===== src/rtl/bcd_pkg.sv =====
// Shared state encoding, BCD constants and a digit-validity helper for the
// digit-serial BCD subtractor.
package bcd_pkg;

  typedef enum logic [1:0] {
    S_IDLE = 2'd0,
    S_SUB  = 2'd1,
    S_FIX  = 2'd2,
    S_DONE = 2'd3
  } state_e;

  localparam logic [3:0] BCD_MAX   = 4'd9;
  localparam logic [4:0] BCD_RADIX = 5'd10;

  function automatic logic bcd_valid(input logic [3:0] d);
    return (d <= BCD_MAX);
  endfunction

endpackage


===== src/rtl/BCD_to_9Comp.sv =====
// Nine's complement of one BCD digit; e_o flags a non-decimal input code.
module BCD_to_9Comp
  import bcd_pkg::*;
(
  input  logic [3:0] bcd_i,
  output logic [3:0] comp_o,
  output logic       e_o
);

  assign comp_o = BCD_MAX - bcd_i;
  assign e_o    = (bcd_i > BCD_MAX);

endmodule


===== src/rtl/bcd_digit_add.sv =====
// One BCD digit adder with carry: x + y + cin, folded back into 0..9 with
// a decimal carry out.
module bcd_digit_add
  import bcd_pkg::*;
(
  input  logic [3:0] x_i,
  input  logic [3:0] y_i,
  input  logic       cin_i,
  output logic [3:0] digit_o,
  output logic       cout_o
);

  logic [4:0] sum_s;

  always_comb begin
    sum_s = {1'b0, x_i} + {1'b0, y_i} + {4'b0000, cin_i};
    if (sum_s >= BCD_RADIX) begin
      digit_o = 4'(sum_s - BCD_RADIX);
      cout_o  = 1'b1;
    end else begin
      digit_o = sum_s[3:0];
      cout_o  = 1'b0;
    end
  end

endmodule


===== src/rtl/bcd_sub_seq.sv =====
// Digit-serial |a - b| over DIGITS BCD digits: a subtract pass via nine's
// complement, then a recomplement pass only when the result went negative.
module bcd_sub_seq
  import bcd_pkg::*;
#(
  parameter int DIGITS = 4
) (
  input  logic                  clk,
  input  logic                  rst,
  input  logic                  start,
  input  logic [4*DIGITS-1:0]   a,
  input  logic [4*DIGITS-1:0]   b,
  output logic                  busy,
  output logic                  done,
  output logic [4*DIGITS-1:0]   diff,
  output logic                  neg,
  output logic                  err
);

  localparam int              IDX_W    = (DIGITS > 1) ? $clog2(DIGITS) : 1;
  localparam logic [IDX_W-1:0] LAST_IDX = IDX_W'(DIGITS - 1);
  localparam logic [IDX_W-1:0] IDX_ONE  = IDX_W'(1);

  state_e                state_q, state_d;
  logic [IDX_W-1:0]      idx_q, idx_d;
  logic                  cy_q, cy_d;
  logic [4*DIGITS-1:0]   a_q, a_d;
  logic [4*DIGITS-1:0]   b_q, b_d;
  logic [4*DIGITS-1:0]   diff_q, diff_d;
  logic                  neg_q, neg_d;
  logic                  err_q, err_d;

  logic                  bad_digit_s;
  logic [3:0]            conv_in_s;
  logic [3:0]            conv_out_s;
  logic                  conv_e_s;
  logic [3:0]            add_x_s;
  logic [3:0]            add_y_s;
  logic [3:0]            add_digit_s;
  logic                  add_cout_s;

  // The converter is shared: b digits while subtracting, result digits while fixing.
  always_comb begin
    conv_in_s = 4'd0;
    case (state_q)
      S_SUB:   conv_in_s = b_q[{idx_q, 2'b00} +: 4];
      S_FIX:   conv_in_s = diff_q[{idx_q, 2'b00} +: 4];
      default: conv_in_s = 4'd0;
    endcase
  end

  BCD_to_9Comp u_comp (
    .bcd_i  (conv_in_s),
    .comp_o (conv_out_s),
    .e_o    (conv_e_s)
  );

  assign add_x_s = (state_q == S_SUB) ? a_q[{idx_q, 2'b00} +: 4] : conv_out_s;
  assign add_y_s = (state_q == S_SUB) ? conv_out_s : 4'd0;

  bcd_digit_add u_add (
    .x_i     (add_x_s),
    .y_i     (add_y_s),
    .cin_i   (cy_q),
    .digit_o (add_digit_s),
    .cout_o  (add_cout_s)
  );

  always_comb begin
    bad_digit_s = 1'b0;
    for (int i = 0; i < DIGITS; i++) begin
      if (!bcd_valid(a[4*i +: 4]) || !bcd_valid(b[4*i +: 4])) begin
        bad_digit_s = 1'b1;
      end else begin
        bad_digit_s = bad_digit_s;
      end
    end
  end

  always_comb begin
    state_d = state_q;
    idx_d   = idx_q;
    cy_d    = cy_q;
    a_d     = a_q;
    b_d     = b_q;
    diff_d  = diff_q;
    neg_d   = neg_q;
    err_d   = err_q;
    case (state_q)
      S_IDLE: begin
        if (start) begin
          a_d   = a;
          b_d   = b;
          neg_d = 1'b0;
          if (bad_digit_s) begin
            err_d   = 1'b1;
            diff_d  = '0;
            state_d = S_DONE;
          end else begin
            err_d   = 1'b0;
            idx_d   = '0;
            cy_d    = 1'b1;
            state_d = S_SUB;
          end
        end else begin
          state_d = S_IDLE;
        end
      end
      S_SUB: begin
        diff_d[{idx_q, 2'b00} +: 4] = add_digit_s;
        cy_d  = add_cout_s;
        idx_d = idx_q + IDX_ONE;
        if (idx_q == LAST_IDX) begin
          // A final carry means a >= b; no carry leaves the 10's complement of b - a.
          if (add_cout_s) begin
            neg_d   = 1'b0;
            state_d = S_DONE;
          end else begin
            neg_d   = 1'b1;
            idx_d   = '0;
            cy_d    = 1'b1;
            state_d = S_FIX;
          end
        end else begin
          state_d = S_SUB;
        end
      end
      S_FIX: begin
        diff_d[{idx_q, 2'b00} +: 4] = add_digit_s;
        cy_d  = add_cout_s;
        idx_d = idx_q + IDX_ONE;
        if (idx_q == LAST_IDX) begin
          state_d = S_DONE;
        end else begin
          state_d = S_FIX;
        end
      end
      S_DONE: begin
        state_d = S_IDLE;
      end
      default: begin
        state_d = S_IDLE;
      end
    endcase
  end

  // State, datapath and result registers.
  always_ff @(posedge clk or posedge rst) begin
    if (rst) begin
      state_q <= S_IDLE;
      idx_q   <= '0;
      cy_q    <= 1'b0;
      a_q     <= '0;
      b_q     <= '0;
      diff_q  <= '0;
      neg_q   <= 1'b0;
      err_q   <= 1'b0;
    end else begin
      state_q <= state_d;
      idx_q   <= idx_d;
      cy_q    <= cy_d;
      a_q     <= a_d;
      b_q     <= b_d;
      diff_q  <= diff_d;
      neg_q   <= neg_d;
      err_q   <= err_d;
    end
  end

  assign busy = (state_q == S_SUB) || (state_q == S_FIX);
  assign done = (state_q == S_DONE);
  assign diff = diff_q;
  assign neg  = neg_q;
  assign err  = err_q;

endmodule


===== config.mk =====
export PLATFORM = asap7
export DESIGN_NAME = bcd_sub_seq
export DESIGN_NICKNAME = d
export VERILOG_FILES = /design/src/rtl/bcd_pkg.sv /design/src/rtl/BCD_to_9Comp.sv /design/src/rtl/bcd_digit_add.sv /design/src/rtl/bcd_sub_seq.sv
export SDC_FILE = /design/constraint.sdc
export NUM_CORES = 1
export LEC_CHECK = 0
export BUFFER_PORTS_ARGS = -buffer_cell BUFx2_ASAP7_75t_R
export CAP_MARGIN = 20
export CELL_PAD_IN_SITES_DETAIL_PLACEMENT = 1
export CELL_PAD_IN_SITES_GLOBAL_PLACEMENT = 1
export CORE_ASPECT_RATIO = 0.9
export CORE_MARGIN = 3
export CORE_UTILIZATION = 44
export CORNER = TC
export DETAILED_ROUTE_END_ITERATION = 6
export PLACE_DENSITY = 0.76
export SLEW_MARGIN = 20
export SYNTH_ARGS = -nofsm -noshare
export SYNTH_HDL_FRONTEND = slang
export SYNTH_SLANG_ARGS = --single-unit

===== constraint.sdc =====
# times in ps, capacitances in fF
create_clock -name clk -period 700 [get_ports clk]
set_input_delay 140 -clock clk [delete_from_list [all_inputs] [get_ports clk]]
set_output_delay 140 -clock clk [all_outputs]
set_load 1 [all_outputs]

* After elaboration in Yosys (flattened, before gate mapping)
Index checks and enable logic that the tools add are counted.
** Storage, ports and cells
- Word-level logic and storage cells :: 91
- Register bits :: 55
- Input bits :: 35
** Cells by class
- Equality and inequality tests :: 8
- Muxes and demuxes :: 33
- $add $sub $neg :: 6
- Order comparisons :: 9
- Reduce and logical (&&, ||, !) cells :: 22
- Shifts and indexed selects :: 5
** Operators by type and width (count)
- variable part select 16 x 5 -> 4 bit :: 3
- less-or-equal comparator 4 bit (second input constant) :: 8
- 2-to-1 mux 16 bit :: 2
- case mux 16 bit (2 select lines) :: 1
- bitwise mux 16 bit :: 1
- variable shift 4 x 6 -> 16 bit (first input constant) :: 1
- variable part select 4 x 6 -> 16 bit :: 1
- 2-to-1 mux 1 bit :: 14
- 2-to-1 mux 2 bit :: 7
- 2-to-1 mux 4 bit :: 3
- AND reduction 3 bit :: 3
- logical NOT 1 bit :: 8
- case mux 2 bit (4 select lines) :: 1
- case mux 4 bit (2 select lines) :: 1
- equality test 2 bit (second input constant) :: 3
- != test 2 bit (second input constant) :: 3
- negator 4 -> 6 bit :: 1
- case mux 2 bit (3 select lines) :: 1
- adder 4 x 4 -> 5 bit :: 1
- adder 5 x 1 -> 5 bit :: 1
- >= comparator 5 x 4 -> 1 bit (second input constant) :: 1
- logical OR 1 bit :: 5
- nonzero test 2 bit :: 2
- subtractor 4 bit (first input constant) :: 1
- 10 further kinds :: 10

* Longest topological paths before layout
Gate-level depths: netlist of run 1.
- Word-level depth :: 11
- Mapped depth :: 15

* Cells and area by module
A second synthesis of run 1 with hierarchy kept.
** Unflattened totals
- Cells, all modules :: 373
- Area, all modules :: 49.834 µm²
** Modules (own cells, without submodules)
- bcd_sub_seq :: instances 1, area each 46.525 µm², cells an instance 340
- bcd_digit_add :: instances 1, area each 2.683 µm², cells an instance 27
- BCD_to_9Comp :: instances 1, area each 0.627 µm², cells an instance 6

* Worst setup path after synthesis of run 1
No wires, ideal clock.
- Path kind :: register to register
- Start :: register idx_q[0]
- End :: register diff_q[14] (netlist: diff[14])
- Path buffers :: 2
- Setup time :: 19.6 ps
- Period minus slack after synthesis :: 537.1 ps
- Slack :: 162.9 ps
- Arrival :: 517.5 ps
- Cell stages (with the launch flop) :: 15
- Cells stage by stage :: DFFASRHQNx1 > BUFx12f > BUFx2 > AND2x2 > AO21x1 > OA21x2 > AO21x1 > MAJx2 > MAJx2 > MAJx2 > FAx1 > NOR2x1 > OR2x2 > AND3x1 > OA31x2
** On the way
- Longest elaborated chain between the ends :: 11
- Elaborated cells between the ends (all ways) :: 17
- Classes of those cells :: add/sub: 5; order compare: 1; shift: 5; mux: 6
** RTL lines
- start, declared :: line bcd_sub_seq.sv:25 : logic [IDX_W-1:0] idx_q, idx_d;
- start signal, assigned :: line bcd_sub_seq.sv:160 : idx_q <= idx_d;
- variable part select 16 x 5 -> 4 bit, on equally long branches :: line bcd_sub_seq.sv:47, bcd_sub_seq.sv:46
- case mux 4 bit (2 select lines) :: line bcd_sub_seq.sv:45 : case (state_q)
- subtractor 4 bit :: line BCD_to_9Comp.sv:10 : assign comp_o = BCD_MAX - bcd_i;
- 2-to-1 mux 4 bit, on equally long branches :: line bcd_sub_seq.sv:58, bcd_sub_seq.sv:59
- adder 4 x 4 -> 5 bit :: line bcd_digit_add.sv:16 : sum_s = {1'b0, x_i} + {1'b0, y_i} + {4'b0000, cin_i};
- adder 5 x 1 -> 5 bit :: line bcd_digit_add.sv:16
- subtractor 4 bit / >= comparator 5 x 4 -> 1 bit (equally long branches) :: line bcd_digit_add.sv:18, bcd_digit_add.sv:17
- 2-to-1 mux 4 bit :: line bcd_digit_add.sv:17 : if (sum_s >= BCD_RADIX) begin
- variable part select 4 x 6 -> 16 bit :: line bcd_sub_seq.sv:110, bcd_sub_seq.sv:129
- bitwise mux 16 bit * :: line bcd_sub_seq.sv:110, bcd_sub_seq.sv:129
- case mux 16 bit (2 select lines) * :: line bcd_sub_seq.sv:89 : case (state_q)
- end signal, assigned :: line bcd_sub_seq.sv:164 : diff_q <= diff_d;
- end, declared :: line bcd_sub_seq.sv:29 : logic [4*DIGITS-1:0] diff_q, diff_d;
Mark *: on every way between the ends. The rest lies on a longest branch, timed or not.
A chain may end at the register's enable or synchronous reset.

* Final worst setup path of run 1
Same ends and word-level chain as after synthesis.

==> impl_results.rst, run 1 <==
.. list-table::
   :header-rows: 1

   * - Metric
     - Value
   * - Fraction of post-synthesis cell area in the top cell type by area
     - 0.395
   * - Worst endpoint required time
     - 745 ps
   * - Layout Area Growth over Synthesis
     - 15.5%
   * - Synth top area cells
     - DFFASRHQNx1, OA21x2, NAND2x1
   * - First-pass GRT wire length
     - 1920 um
   * - Critical path's slowest cell
     - DFFASRHQNx1
   * - Detail-routed net length per standard cell
     - 2.25 um
   * - DRC
     - 0
   * - Max capacitance violation total
     - 0
   * - Synthesized netlist cell count
     - 373
   * - Vert. Die Dim
     - 16.4 um
   * - Seq/Total Area, Yosys
     - 0.395
   * - Sink Count
     - 55
   * - Number of rows created at floorplan
     - 37
   * - Arrival time of data at the critical path endpoint
     - 635 ps
   * - Library cell with the largest summed area after synthesis
     - DFFASRHQNx1
   * - Static Leak
     - 40.8 nW
   * - Mean cell area of the mapped netlist
     - 0.141 um^2
   * - Fraction of layout instances using a drive strength above 1
     - 0.399
   * - Clock transition time at the flip-flop clock pins of the worst setup and hold paths
     - 30 ps
   * - Number of warning messages in the yosys log
     - 1
   * - Clock Latency Late Sink
     - 61 ps
   * - Proportion of synthesized flip-flops having asynchronous set or reset
     - 1.00
   * - Final slew viol count
     - 0
   * - Post-route setup TNS
     - 0 ps
   * - Overall die area
     - 287 um^2
   * - Final setup violation count
     - 0
   * - Global-route usage over all layers
     - 0.0528
   * - Via count of the first global-routing pass
     - 3,548
   * - # resized after CTS
     - 0
   * - Critical Path Sink Type
     - flip-flop
   * - DP HPWL
     - 977 um
   * - Die width
     - 17.5 um
   * - Core area
     - 115 um^2
   * - Routability Congestion
     - 0.560
   * - Final antenna-violating net count
     - 0
   * - Netlist area before placement
     - 52.7 um^2
   * - Maximum clock rate
     - 1690 MHz
   * - Total Power
     - 0.733 mW
   * - Initial core utilization
     - 0.459
   * - Worst max-slew margin expressed relative to the limit
     - 0.385
   * - Buffers added on ports
     - 54
   * - Cell chain of the critical path
     - BUFx6f, NAND2x1, OA211x2, OR3x1, MAJx2, MAJx2, MAJx2, FAx1, NOR2x1, OR2x2, AND3x1, OA31x2
   * - Via count
     - 3,716
   * - Status
     - complete, no violations
   * - Unrepaired setup endpoints after global routing
     - false
   * - I/O pin total
     - 55
   * - Startpoint type of the worst setup path
     - flip-flop
   * - Pwr dens
     - 12,000 mW/mm^2
   * - DRT iter0 DRCs
     - 47
   * - Flip-flop and latch count after synthesis
     - 55
   * - Clock tree root buffer cell
     - BUFx4
   * - Worst setup slack before clock tree synthesis
     - 113 ps
   * - Delay of the slowest cell on the worst path
     - 116 ps
   * - Post-layout nets
     - 510
   * - Most used flip-flop cell after synthesis
     - DFFASRHQNx1
   * - Number of hold buffers added after CTS
     - 0
   * - Post-Route Skew
     - 4.29 ps
   * - Critical path type
     - reg -> reg
   * - Vias per cell
     - 6.78
   * - Cts bufs inserted
     - 5
   * - Post-place instance area
     - 59.5 um^2
   * - VDD IR max
     - 0.00292 V
   * - CTS H-Tree Depth
     - 2
   * - Total count of hold-check failures in the final report
     - 0
   * - End-of-flow core utilization
     - 0.530
   * - Biggest fanout along the worst timing path
     - 22
   * - First-pass detailed-route iteration total
     - 4
   * - Number of diodes added for antenna fixing
     - 0
   * - Class of the most critical hold timing path
     - reg -> reg
   * - Overall overflow remaining after global route
     - 0
   * - Post-layout min period
     - 590 ps
   * - Maximum number of pins on one net before global-route repair
     - 56
   * - Buffer levels on the longest clock path
     - 2
   * - TritonCTS clock tree
     - built
   * - Slew @ Worst Pin
     - 197 ps
   * - Post-layout worst setup margin
     - 110 ps
   * - Post-CTS Setup Repair Bufs
     - 0
   * - CP most frequent cell
     - MAJx2
   * - Total wirelength of the detailed-routed design
     - 1230 um
   * - Post-route cell area
     - 60.9 um^2
   * - Final clock period utilization by the worst path
     - 0.843
   * - Count of distinct cell types in the synthesized netlist
     - 38
==> registers in the layout (all words and copies together), names as in the netlist <==
name	flops
state_q	2
b_q	16
err	1
a_q	16
diff	16
neg	1
idx_q	2
cy_q	1
==> metrics by stage <==
stage | hold WS [ps] | instances
final | 57.7 | 548
after global routing | 60.2 | 548
after CTS | 58.8 | 546
after detailed placement | 60.2 | 538
after global placement | 58.5 | 538
after floorplan | 56.1 | 427
==> synth_stat cells, drive strengths merged (5+ instances only) <==
master,count
OAI21,13
NOR2,7
NAND2,53
OR3,15
AND4,5
OA31,8
OA21,48
AND2,22
AND3,6
INV,45
OR2,6
AO211,8
BUF,21
OA211,14
DFFASRHQN,55
AO21,18
==> final cells by class <==
type / instances / area (um^2)
clock inverter: 2 / 0.146
multi-input combinational: 251 / 27.7
tap: 74 / 2.16
sequential: 55 / 20.8
tie: 55 / 2.41
clock buffer: 6 / 0.583
timing repair buffer: 60 / 4.99
fill: 823 / 54.0
inverter: 45 / 2.06
==> critical path: cells and delay by family (launching register included) <==
family | cells | cell delay (ps)
compound gates | 2 | 70
flops | 1 | 116
buf+inv | 1 | 47
fa+ha+maj | 4 | 198
simple gates | 5 | 138
==> placed cells by master (no fill, tap or decap), types with 2 or more instances in the layout <==
| cell | instances |
|---|---|
| OA211x2 | 14 |
| OAI21x1 | 13 |
| NOR3x1 | 3 |
| AO21x1 | 18 |
| FAx1 | 2 |
| AO211x2 | 8 |
| NOR2x1 | 7 |
| AND4x1 | 2 |
| BUFx2 | 55 |
| DFFASRHQNx1 | 55 |
| XNOR2x2 | 4 |
| INVx2 | 2 |
| BUFx16f | 2 |
| BUFx3 | 3 |
| BUFx4 | 5 |
| OA21x2 | 48 |
| INVx3 | 2 |
| OR4x1 | 2 |
| AND2x2 | 17 |
| TIEHIx1 | 55 |
| NAND2x1 | 53 |
| AO221x1 | 2 |
| OA31x2 | 8 |
| OR3x1 | 15 |
| AOI22x1 | 3 |
| AOI21x1 | 3 |
| AND4x2 | 3 |
| AND3x1 | 6 |
| AND2x4 | 5 |
| OR2x2 | 6 |
| MAJx2 | 3 |
| INVx1 | 42 |
==> routing by layer <==
layer,track usage,wire length (um),share of wire,up-vias
M7,0,0,0,-
M6,0,0,0,0
M5,0.0225,75,0.061,0
M4,0.0216,116,0.094,46
M3,0.0991,559,0.45,167
M2,0.115,480,0.39,2104
M1,-,-,-,1399
==> logic make-up (layout without fill, tap and decap cells) <==
logic type | count (synthesis) | after routing | synth area share
AO/OA/AOI/OAI | 122 | 122 | 0.285
XOR/XNOR | 5 | 5 | 0.0152
adder cells (fa/ha/maj) | 5 | 5 | 0.0152
buffers and inverters | 66 | 113 | 0.0783
flip-flops | 55 | 55 | 0.395
other | 1 | 55 | 0.000830
AND/OR/NAND/NOR | 119 | 119 | 0.210
==> report_power, final <==
part	leakage, nW	switching, mW	internal [mW]
Combinational	30.0	0.254	0.234
Clock	0.819	0.0302	0.0157
Sequential	9.91	0.0432	0.156
Total	40.8	0.327	0.406
==> worst paths after layout <==
check | from | endpoint | slack, ps | cells past startpoint
max in group asynchronous | rst | b_q[9] | 558 | 3
max | idx_q[0] | diff[14] | 110 | 12
min | err | err | 58 | 1
min in group asynchronous | rst | state_q[0] | 81 | 2
min reg2reg | err | err | 58 | 1
max reg2reg | idx_q[0] | diff[14] | 110 | 12
(Power assumes the default switching activity.)
==> run 2: changes to the inputs <==
--- a/config.mk
+++ b/config.mk
@@ -11,7 +11,7 @@
 export CELL_PAD_IN_SITES_GLOBAL_PLACEMENT = 1
 export CORE_ASPECT_RATIO = 0.9
 export CORE_MARGIN = 3
-export CORE_UTILIZATION = 44
+export CORE_UTILIZATION = 42
 export CORNER = TC
 export DETAILED_ROUTE_END_ITERATION = 6
 export PLACE_DENSITY = 0.76
==> constraint.sdc (replaced) <==
# times in ps, capacitances in fF
create_clock -name clk -period 478 [get_ports clk]
set_input_delay 95.6 -clock clk [delete_from_list [all_inputs] [get_ports clk]]
set_output_delay 95.6 -clock clk [all_outputs]
set_load 1 [all_outputs]
==> run 2 against run 1 <==
  * Flip-flop and latch count unchanged
  * Non-clock buffer count increased by 38
  * First-iteration DRC count increased by 66%
  * Clock power increased by 72%
  * Maximum frequency increased by 25%
  * Count of clock-buffer cells in the layout increased by 1
  * Total power increased by 69%
  * Die area increased by 3.1%
  * Critical endpoint unchanged
==> impl_results.rst, run 2 (same netlist as run 1, synthesis figures left out) <==
.. list-table::
   :header-rows: 1

   * - Metric
     - Value
   * - Class of the most critical hold timing path
     - in -> async
   * - Maximum number of pins on one net before global-route repair
     - 56 (unchanged)
   * - Commonest non-fill, non-tap cells in the layout
     - DFFASRHQNx1, TIEHIx1, BUFx2, NAND2x1, OA21x2
   * - Critical path's slowest cell
     - DFFASRHQNx1
   * - Biggest fanout along the worst timing path
     - 5 (-77%)
   * - Post-layout min period
     - 470 ps (-120 ps)
   * - Number of diodes added for antenna fixing
     - 0 (unchanged)
   * - Overall die area
     - 296 um^2 (+3.1%)
   * - VDD IR max
     - 0.00585 V (+100%)
   * - Detail-routed net length per standard cell
     - 2.17 um (-3.5%)
   * - First-pass GRT wire length
     - 1950 um (+1.3%)
   * - Layout Area Growth over Synthesis
     - 23.3%
   * - Startpoint type of the worst setup path
     - flip-flop
   * - Static Leak
     - 46.8 nW (+15%)
   * - TritonCTS clock tree
     - built
   * - Final setup violation count
     - 0 (unchanged)
   * - Worst max-slew margin expressed relative to the limit
     - 0.589 (+0.204)
   * - Fraction of layout instances using a drive strength above 1
     - 0.449 (+0.0505)
   * - Critical Path Sink Type
     - flip-flop
   * - Post-layout nets
     - 548 (+7.5%)
   * - Max capacitance violation total
     - 0 (unchanged)
   * - Clock transition time at the flip-flop clock pins of the worst setup and hold paths
     - 30 ps (about the same)
   * - Overall overflow remaining after global route
     - 0 (unchanged)
   * - Die width
     - 17.8 um (+1.5%)
   * - Total length of routed M4 wires
     - 121 um (+4.3%)
   * - Largest delay contributor family on the critical path
     - adder cells
   * - Via count of the first global-routing pass
     - 3,677 (+3.6%)
   * - Post-Route Skew
     - 4.22 ps (-0.0658 ps)
   * - Final slew viol count
     - 0 (unchanged)
   * - Sink Count
     - 55 (unchanged)
   * - CP most frequent cell
     - MAJx2
   * - Unrepaired setup endpoints after global routing
     - true
   * - Status
     - complete, no violations
   * - Via count
     - 3,856 (+3.8%)
   * - First-pass detailed-route iteration total
     - 4 (unchanged)
   * - Final clock period utilization by the worst path
     - 0.984 (+0.141)
   * - I/O pin total
     - 55 (unchanged)
   * - Cells after DPL
     - 572 (+6.3%)
   * - M2 wire length
     - 491 um (+2.3%)
   * - DP HPWL
     - 1040 um (+6.0%)
   * - Clock tree root buffer cell
     - BUFx4
   * - Routability Congestion
     - 0.533 (-4.8%)
   * - Slew @ Worst Pin
     - 132 ps (-65.3 ps)
   * - Total wirelength of the detailed-routed design
     - 1270 um (+3.5%)
   * - DRC
     - 0 (unchanged)
   * - Buffer levels on the longest clock path
     - 2 (unchanged)
   * - Total Power
     - 1.24 mW (+69%)
   * - Post-layout worst setup margin
     - 7.78 ps (-102 ps)
   * - Register-to-register setup slack
     - 8 ps (-102 ps)
   * - Final antenna-violating net count
     - 0 (unchanged)
   * - M3 WL
     - 601 um (+7.5%)
   * - Total count of hold-check failures in the final report
     - 0 (unchanged)
   * - Worst endpoint required time
     - 522 ps (-223 ps)
   * - Buffers added on ports
     - 54 (unchanged)
   * - End-of-flow core utilization
     - 0.538 (+0.00850)
   * - Core area
     - 121 um^2 (+5.1%)
   * - Worst setup slack before clock tree synthesis
     - 10.7 ps (-102 ps)
   * - Vias per cell
     - 6.56 (-3.3%)
   * - Vert. Die Dim
     - 16.6 um (+1.5%)
   * - Arrival time of data at the critical path endpoint
     - 514 ps (-120 ps)
   * - Buffers plus inverters on the worst setup path
     - 2 (+1)
   * - Delay of the slowest cell on the worst path
     - 75 ps (-41 ps)
   * - Fin cells
     - 588 (+7.3%)
   * - Critical path type
     - reg -> reg
   * - Maximum clock rate
     - 2130 MHz (+25%)
   * - Initial core utilization
     - 0.437 (-0.0223)
   * - CTS H-Tree Depth
     - 2 (unchanged)
   * - Cell chain of the critical path
     - BUFx3, NAND2x1, OA211x2, OA21x2, AO21x1, MAJx2, MAJx2, MAJx2, FAx1, BUFx3, NOR2x2, OR2x2, AND3x4, OA31x2
   * - Number of rows created at floorplan
     - 38 (+2.7%)
   * - Cts bufs inserted
     - 5 (unchanged)
   * - Pwr dens
     - 19,000 mW/mm^2 (+58%)
   * - Global-route usage over all layers
     - 0.0509 (-0.00194)
   * - DRT iter0 DRCs
     - 78 (+66%)
   * - Clock Latency Late Sink
     - 60 ps (about the same)
==> run 2: worst reg2reg max path, delay by kind of cell, from the launching register on <==
kind | cells | stage delay [ps]
simple gates | 4 | 74
flops | 1 | 75
fa+ha+maj | 4 | 131
compound gates | 4 | 115
buf+inv | 2 | 60
==> run 2: timing repair <==
action                     in CTS  in global routing
setup buffers                   0                  5
resized for setup               0                 12
hold buffers                    0                  0
setup endpoints to repair       0                 12
==> run 2: layout make-up <==
type	instances	area, um^2
clock inverters	1	0.0729
flip-flops and latches	55	20.8
fillers	865	55.8
multi-input cells	251	27.9
repair buffers	98	8.63
clock buffers	7	0.889
well taps	76	2.22
tie cells	55	2.41
inverters	45	2.08
==> run 2: final timing paths <==
path                       cells past startpoint     start        to
setup / recovery                              14  idx_q[0]  diff[14]
hold / removal                                 2       rst    a_q[0]
setup reg to reg                              14  idx_q[0]  diff[14]
hold reg to reg                                1       err       err
max in group asynchronous                      3       rst   diff[2]
min in group clk                               2      a[8]    a_q[8]
==> run 2: per-layer routing <==
metal  vias to the layer above  share of wire  track usage
M4                          56          0.095       0.0216
M5                           2          0.047       0.0195
M3                         156           0.47       0.0995
M6                           0              0            0
M1                        1474              -            -
M2                        2168           0.39        0.107
M7                           -              0            0
==> run 2: report_power, final <==
group / leakage, nW / total, mW / switching (mW) / internal, mW
clock network: 1.22 / 0.0789 / 0.0432 / 0.0357
registers: 9.91 / 0.285 / 0.0571 / 0.228
logic: 35.7 / 0.872 / 0.414 / 0.458
total: 46.8 / 1.24 / 0.514 / 0.722
==> run 2: metrics by stage <==
step	hold WS (ps)	TNS, ps	instance area (um^2)
after CTS	51.2	0	63.6
final	42.6	0	65.0
after floorplan	56.1	-253	55.5
after detailed placement	58.7	0	62.6
after global routing	42.9	-33.0	65.0
after global placement	58.2	0	62.6
==> run 3: changes to the inputs <==
--- a/config.mk
+++ b/config.mk
@@ -6,15 +6,13 @@
 export NUM_CORES = 1
 export LEC_CHECK = 0
 export BUFFER_PORTS_ARGS = -buffer_cell BUFx2_ASAP7_75t_R
-export CAP_MARGIN = 20
 export CELL_PAD_IN_SITES_DETAIL_PLACEMENT = 1
 export CELL_PAD_IN_SITES_GLOBAL_PLACEMENT = 1
 export CORE_ASPECT_RATIO = 0.9
-export CORE_MARGIN = 3
-export CORE_UTILIZATION = 42
+export CORE_UTILIZATION = 40
 export CORNER = TC
 export DETAILED_ROUTE_END_ITERATION = 6
-export PLACE_DENSITY = 0.76
+export PLACE_DENSITY = 0.73
 export SLEW_MARGIN = 20
 export SYNTH_ARGS = -nofsm -noshare
 export SYNTH_HDL_FRONTEND = slang
==> run 3 against run 2 <==
  * Maximum frequency down 1.2%
  * Sequential share of layout area up 0.33 points
  * Clock skew up 1.8 ps
  * Design area down 1.0%
  * Flip-flop and latch count unchanged
  * Die area down 39%
  * Worst hold slack better by 3.5 ps
  * First-iteration DRC count down 13%
  * Register-to-register slack worse by 6 ps
  * Count of clock-buffer cells in the layout down 2
  * Core utilization down 4.4 points
  * Global-route usage up 3.0 points
==> impl_results.rst, run 3 (same netlist as run 1, synthesis figures left out) <==
.. list-table::
   :header-rows: 1

   * - Metric
     - Value
   * - Status
     - complete, no violations
   * - First-pass GRT wire length
     - 1860 um (-4.3%)
   * - Buffers plus inverters on the worst setup path
     - 2 (unchanged)
   * - Initial core utilization
     - 0.405 (-0.0311)
   * - Detail-routed net length per standard cell
     - 1.99 um (-8.0%)
   * - Arrival time of data at the critical path endpoint
     - 520 ps (+6 ps)
   * - TritonCTS clock tree
     - built
   * - Maximum clock rate
     - 2100 MHz (-1.2%)
   * - Critical path's slowest cell
     - DFFASRHQNx1
   * - Final clock period utilization by the worst path
     - 0.996 (+0.0123)
   * - Via count
     - 3,801 (-1.4%)
   * - Number of diodes added for antenna fixing
     - 0 (unchanged)
   * - Overall die area
     - 182 um^2 (-39%)
   * - Via count of the first global-routing pass
     - 3,707 (+0.82%)
   * - Sink Count
     - 55 (unchanged)
   * - Cts bufs inserted
     - 5 (unchanged)
   * - Core area
     - 130 um^2 (+7.7%)
   * - Final antenna-violating net count
     - 0 (unchanged)
   * - Post-layout min period
     - 476 ps (+5.88 ps)
   * - First-pass detailed-route iteration total
     - 3 (-1)
   * - DRC
     - 0 (unchanged)
   * - Max capacitance violation total
     - 0 (unchanged)
   * - Vias per cell
     - 6.49 (-1.1%)
   * - Worst endpoint required time
     - 522 ps (about the same)
   * - Delay of the slowest cell on the worst path
     - 80 ps (+5 ps)
   * - Final setup violation count
     - 0 (unchanged)
   * - Die width
     - 14.1 um (-21%)
   * - Number of rows created at floorplan
     - 40 (+5.3%)
   * - Total wirelength of the detailed-routed design
     - 1170 um (-8.3%)
   * - Clock Latency Late Sink
     - 63 ps (+3 ps)
   * - Number of hold buffers added after CTS
     - 0 (unchanged)
   * - Startpoint type of the worst setup path
     - flip-flop
   * - Total count of hold-check failures in the final report
     - 0 (unchanged)
   * - Clock tree root buffer cell
     - BUFx4
   * - Layout Area Growth over Synthesis
     - 22.1%
   * - Clock transition time at the flip-flop clock pins of the worst setup and hold paths
     - 32 ps (+2 ps)
   * - Critical path type
     - reg -> reg
   * - Post-route setup TNS
     - 0 ps (unchanged)
   * - Maximum number of pins on one net before global-route repair
     - 56 (unchanged)
   * - Critical Path Sink Type
     - flip-flop
   * - I/O pin total
     - 55 (unchanged)
   * - DRT iter0 DRCs
     - 68 (-13%)
   * - Post-Route Skew
     - 6.02 ps (+1.80 ps)
   * - Global-route usage over all layers
     - 0.0811 (+0.0302)
   * - Commonest non-fill, non-tap cells in the layout
     - DFFASRHQNx1, TIEHIx1, BUFx2, NAND2x1, OA21x2
   * - Routability Congestion
     - 0.546 (+2.5%)
   * - Final Hold Slack
     - 46.1 ps (+3.52 ps)
   * - Post-layout nets
     - 543 (-0.91%)
   * - CP most frequent cell
     - MAJx2
   * - Vert. Die Dim
     - 12.9 um (-22%)
   * - Largest delay contributor family on the critical path
     - adder cells
   * - Cell chain of the critical path
     - BUFx6f, AND2x4, AO21x1, OR2x2, AO21x1, MAJx2, MAJx2, MAJx2, FAx1, BUFx3, NOR2x2, OR2x2, AND3x4, OA31x2
   * - Unrepaired setup endpoints after global routing
     - true
   * - Buffers added on ports
     - 54 (unchanged)
   * - Overall overflow remaining after global route
     - 0 (unchanged)
   * - DP HPWL
     - 922 um (-11%)
   * - Fillers
     - 889 (+2.8%)
   * - Biggest fanout along the worst timing path
     - 8 (+3)
   * - Final slew viol count
     - 0 (unchanged)
   * - Class of the most critical hold timing path
     - in -> async
   * - Fraction of layout instances using a drive strength above 1
     - 0.445 (-0.00455)
   * - Worst max-slew margin expressed relative to the limit
     - 0.591 (+0.00240)
   * - Buffer levels on the longest clock path
     - 2 (unchanged)
   * - Slew @ Worst Pin
     - 131 ps (-0.767 ps)
   * - CTS H-Tree Depth
     - 2 (unchanged)
==> run 3: changes by cell type in the layout (fill, tap and decap cells not counted), sizes merged <==
cell  before  now
INV       46   47
BUF      105   98
==> run 3: layout make-up <==
type                       instances  area [um^2]  area share
clock buffer                       5        0.510     0.00793
sequential                        55         20.8       0.324
tap                               80         2.33      0.0362
clock inverter                     2        0.160     0.00249
inverter                          45         2.08      0.0324
tie                               55         2.41      0.0374
timing repair buffer              93         7.83       0.122
multi-input combinational        251         28.2       0.438
==> run 3: per-layer routing <==
layer	wire length (um)	track usage	part of all wire	vias to the layer above
M7	0	0	0	-
M6	0	0	0	0
M2	504	0.197	0.43	2147
M4	71	0.0256	0.061	39
M1	-	-	-	1462
M3	557	0.153	0.48	153
M5	34	0.0217	0.029	0
==> run 3: path summary, 6_finish.rpt <==
path / from / end / slack, ps / depth (start not counted)
worst min-delay path: rst / idx_q[0] / 46 / 2
worst min register to register: err / err / 57 / 1
worst max-delay path: idx_q[0] / diff[14] / 2 / 14
min in group clk: a[4] / a_q[4] / 50 / 2
max in group asynchronous: rst / diff[2] / 352 / 3
worst max register to register: idx_q[0] / diff[14] / 2 / 14
==> run 3: through the flow <==
stage | cell area [um^2] | utilization | std cells | worst slack, ps
finish | 64.4 | 0.495 | 586 | 1.90
global route | 64.4 | 0.495 | 586 | -10.9
CTS | 63.1 | 0.485 | 579 | 1.24
detailed placement | 62.2 | 0.478 | 570 | 5.84
global placement | 62.2 | 0.478 | 570 | 17.1
floorplan | 55.5 | - | 427 | -25.9
==> run 3: repair_timing <==
action	4_1_cts	5_1_grt
pin swaps	2	5
resized for setup	2	5
setup buffers	1	5
cloned	1	0
endpoints found under the hold margin	0	0
endpoints found under the setup margin	1	12
Power of run 3 is left out: the tool's default activity adds up to more than one toggle a clock period on the data nets, which glitch-free logic cannot reach.
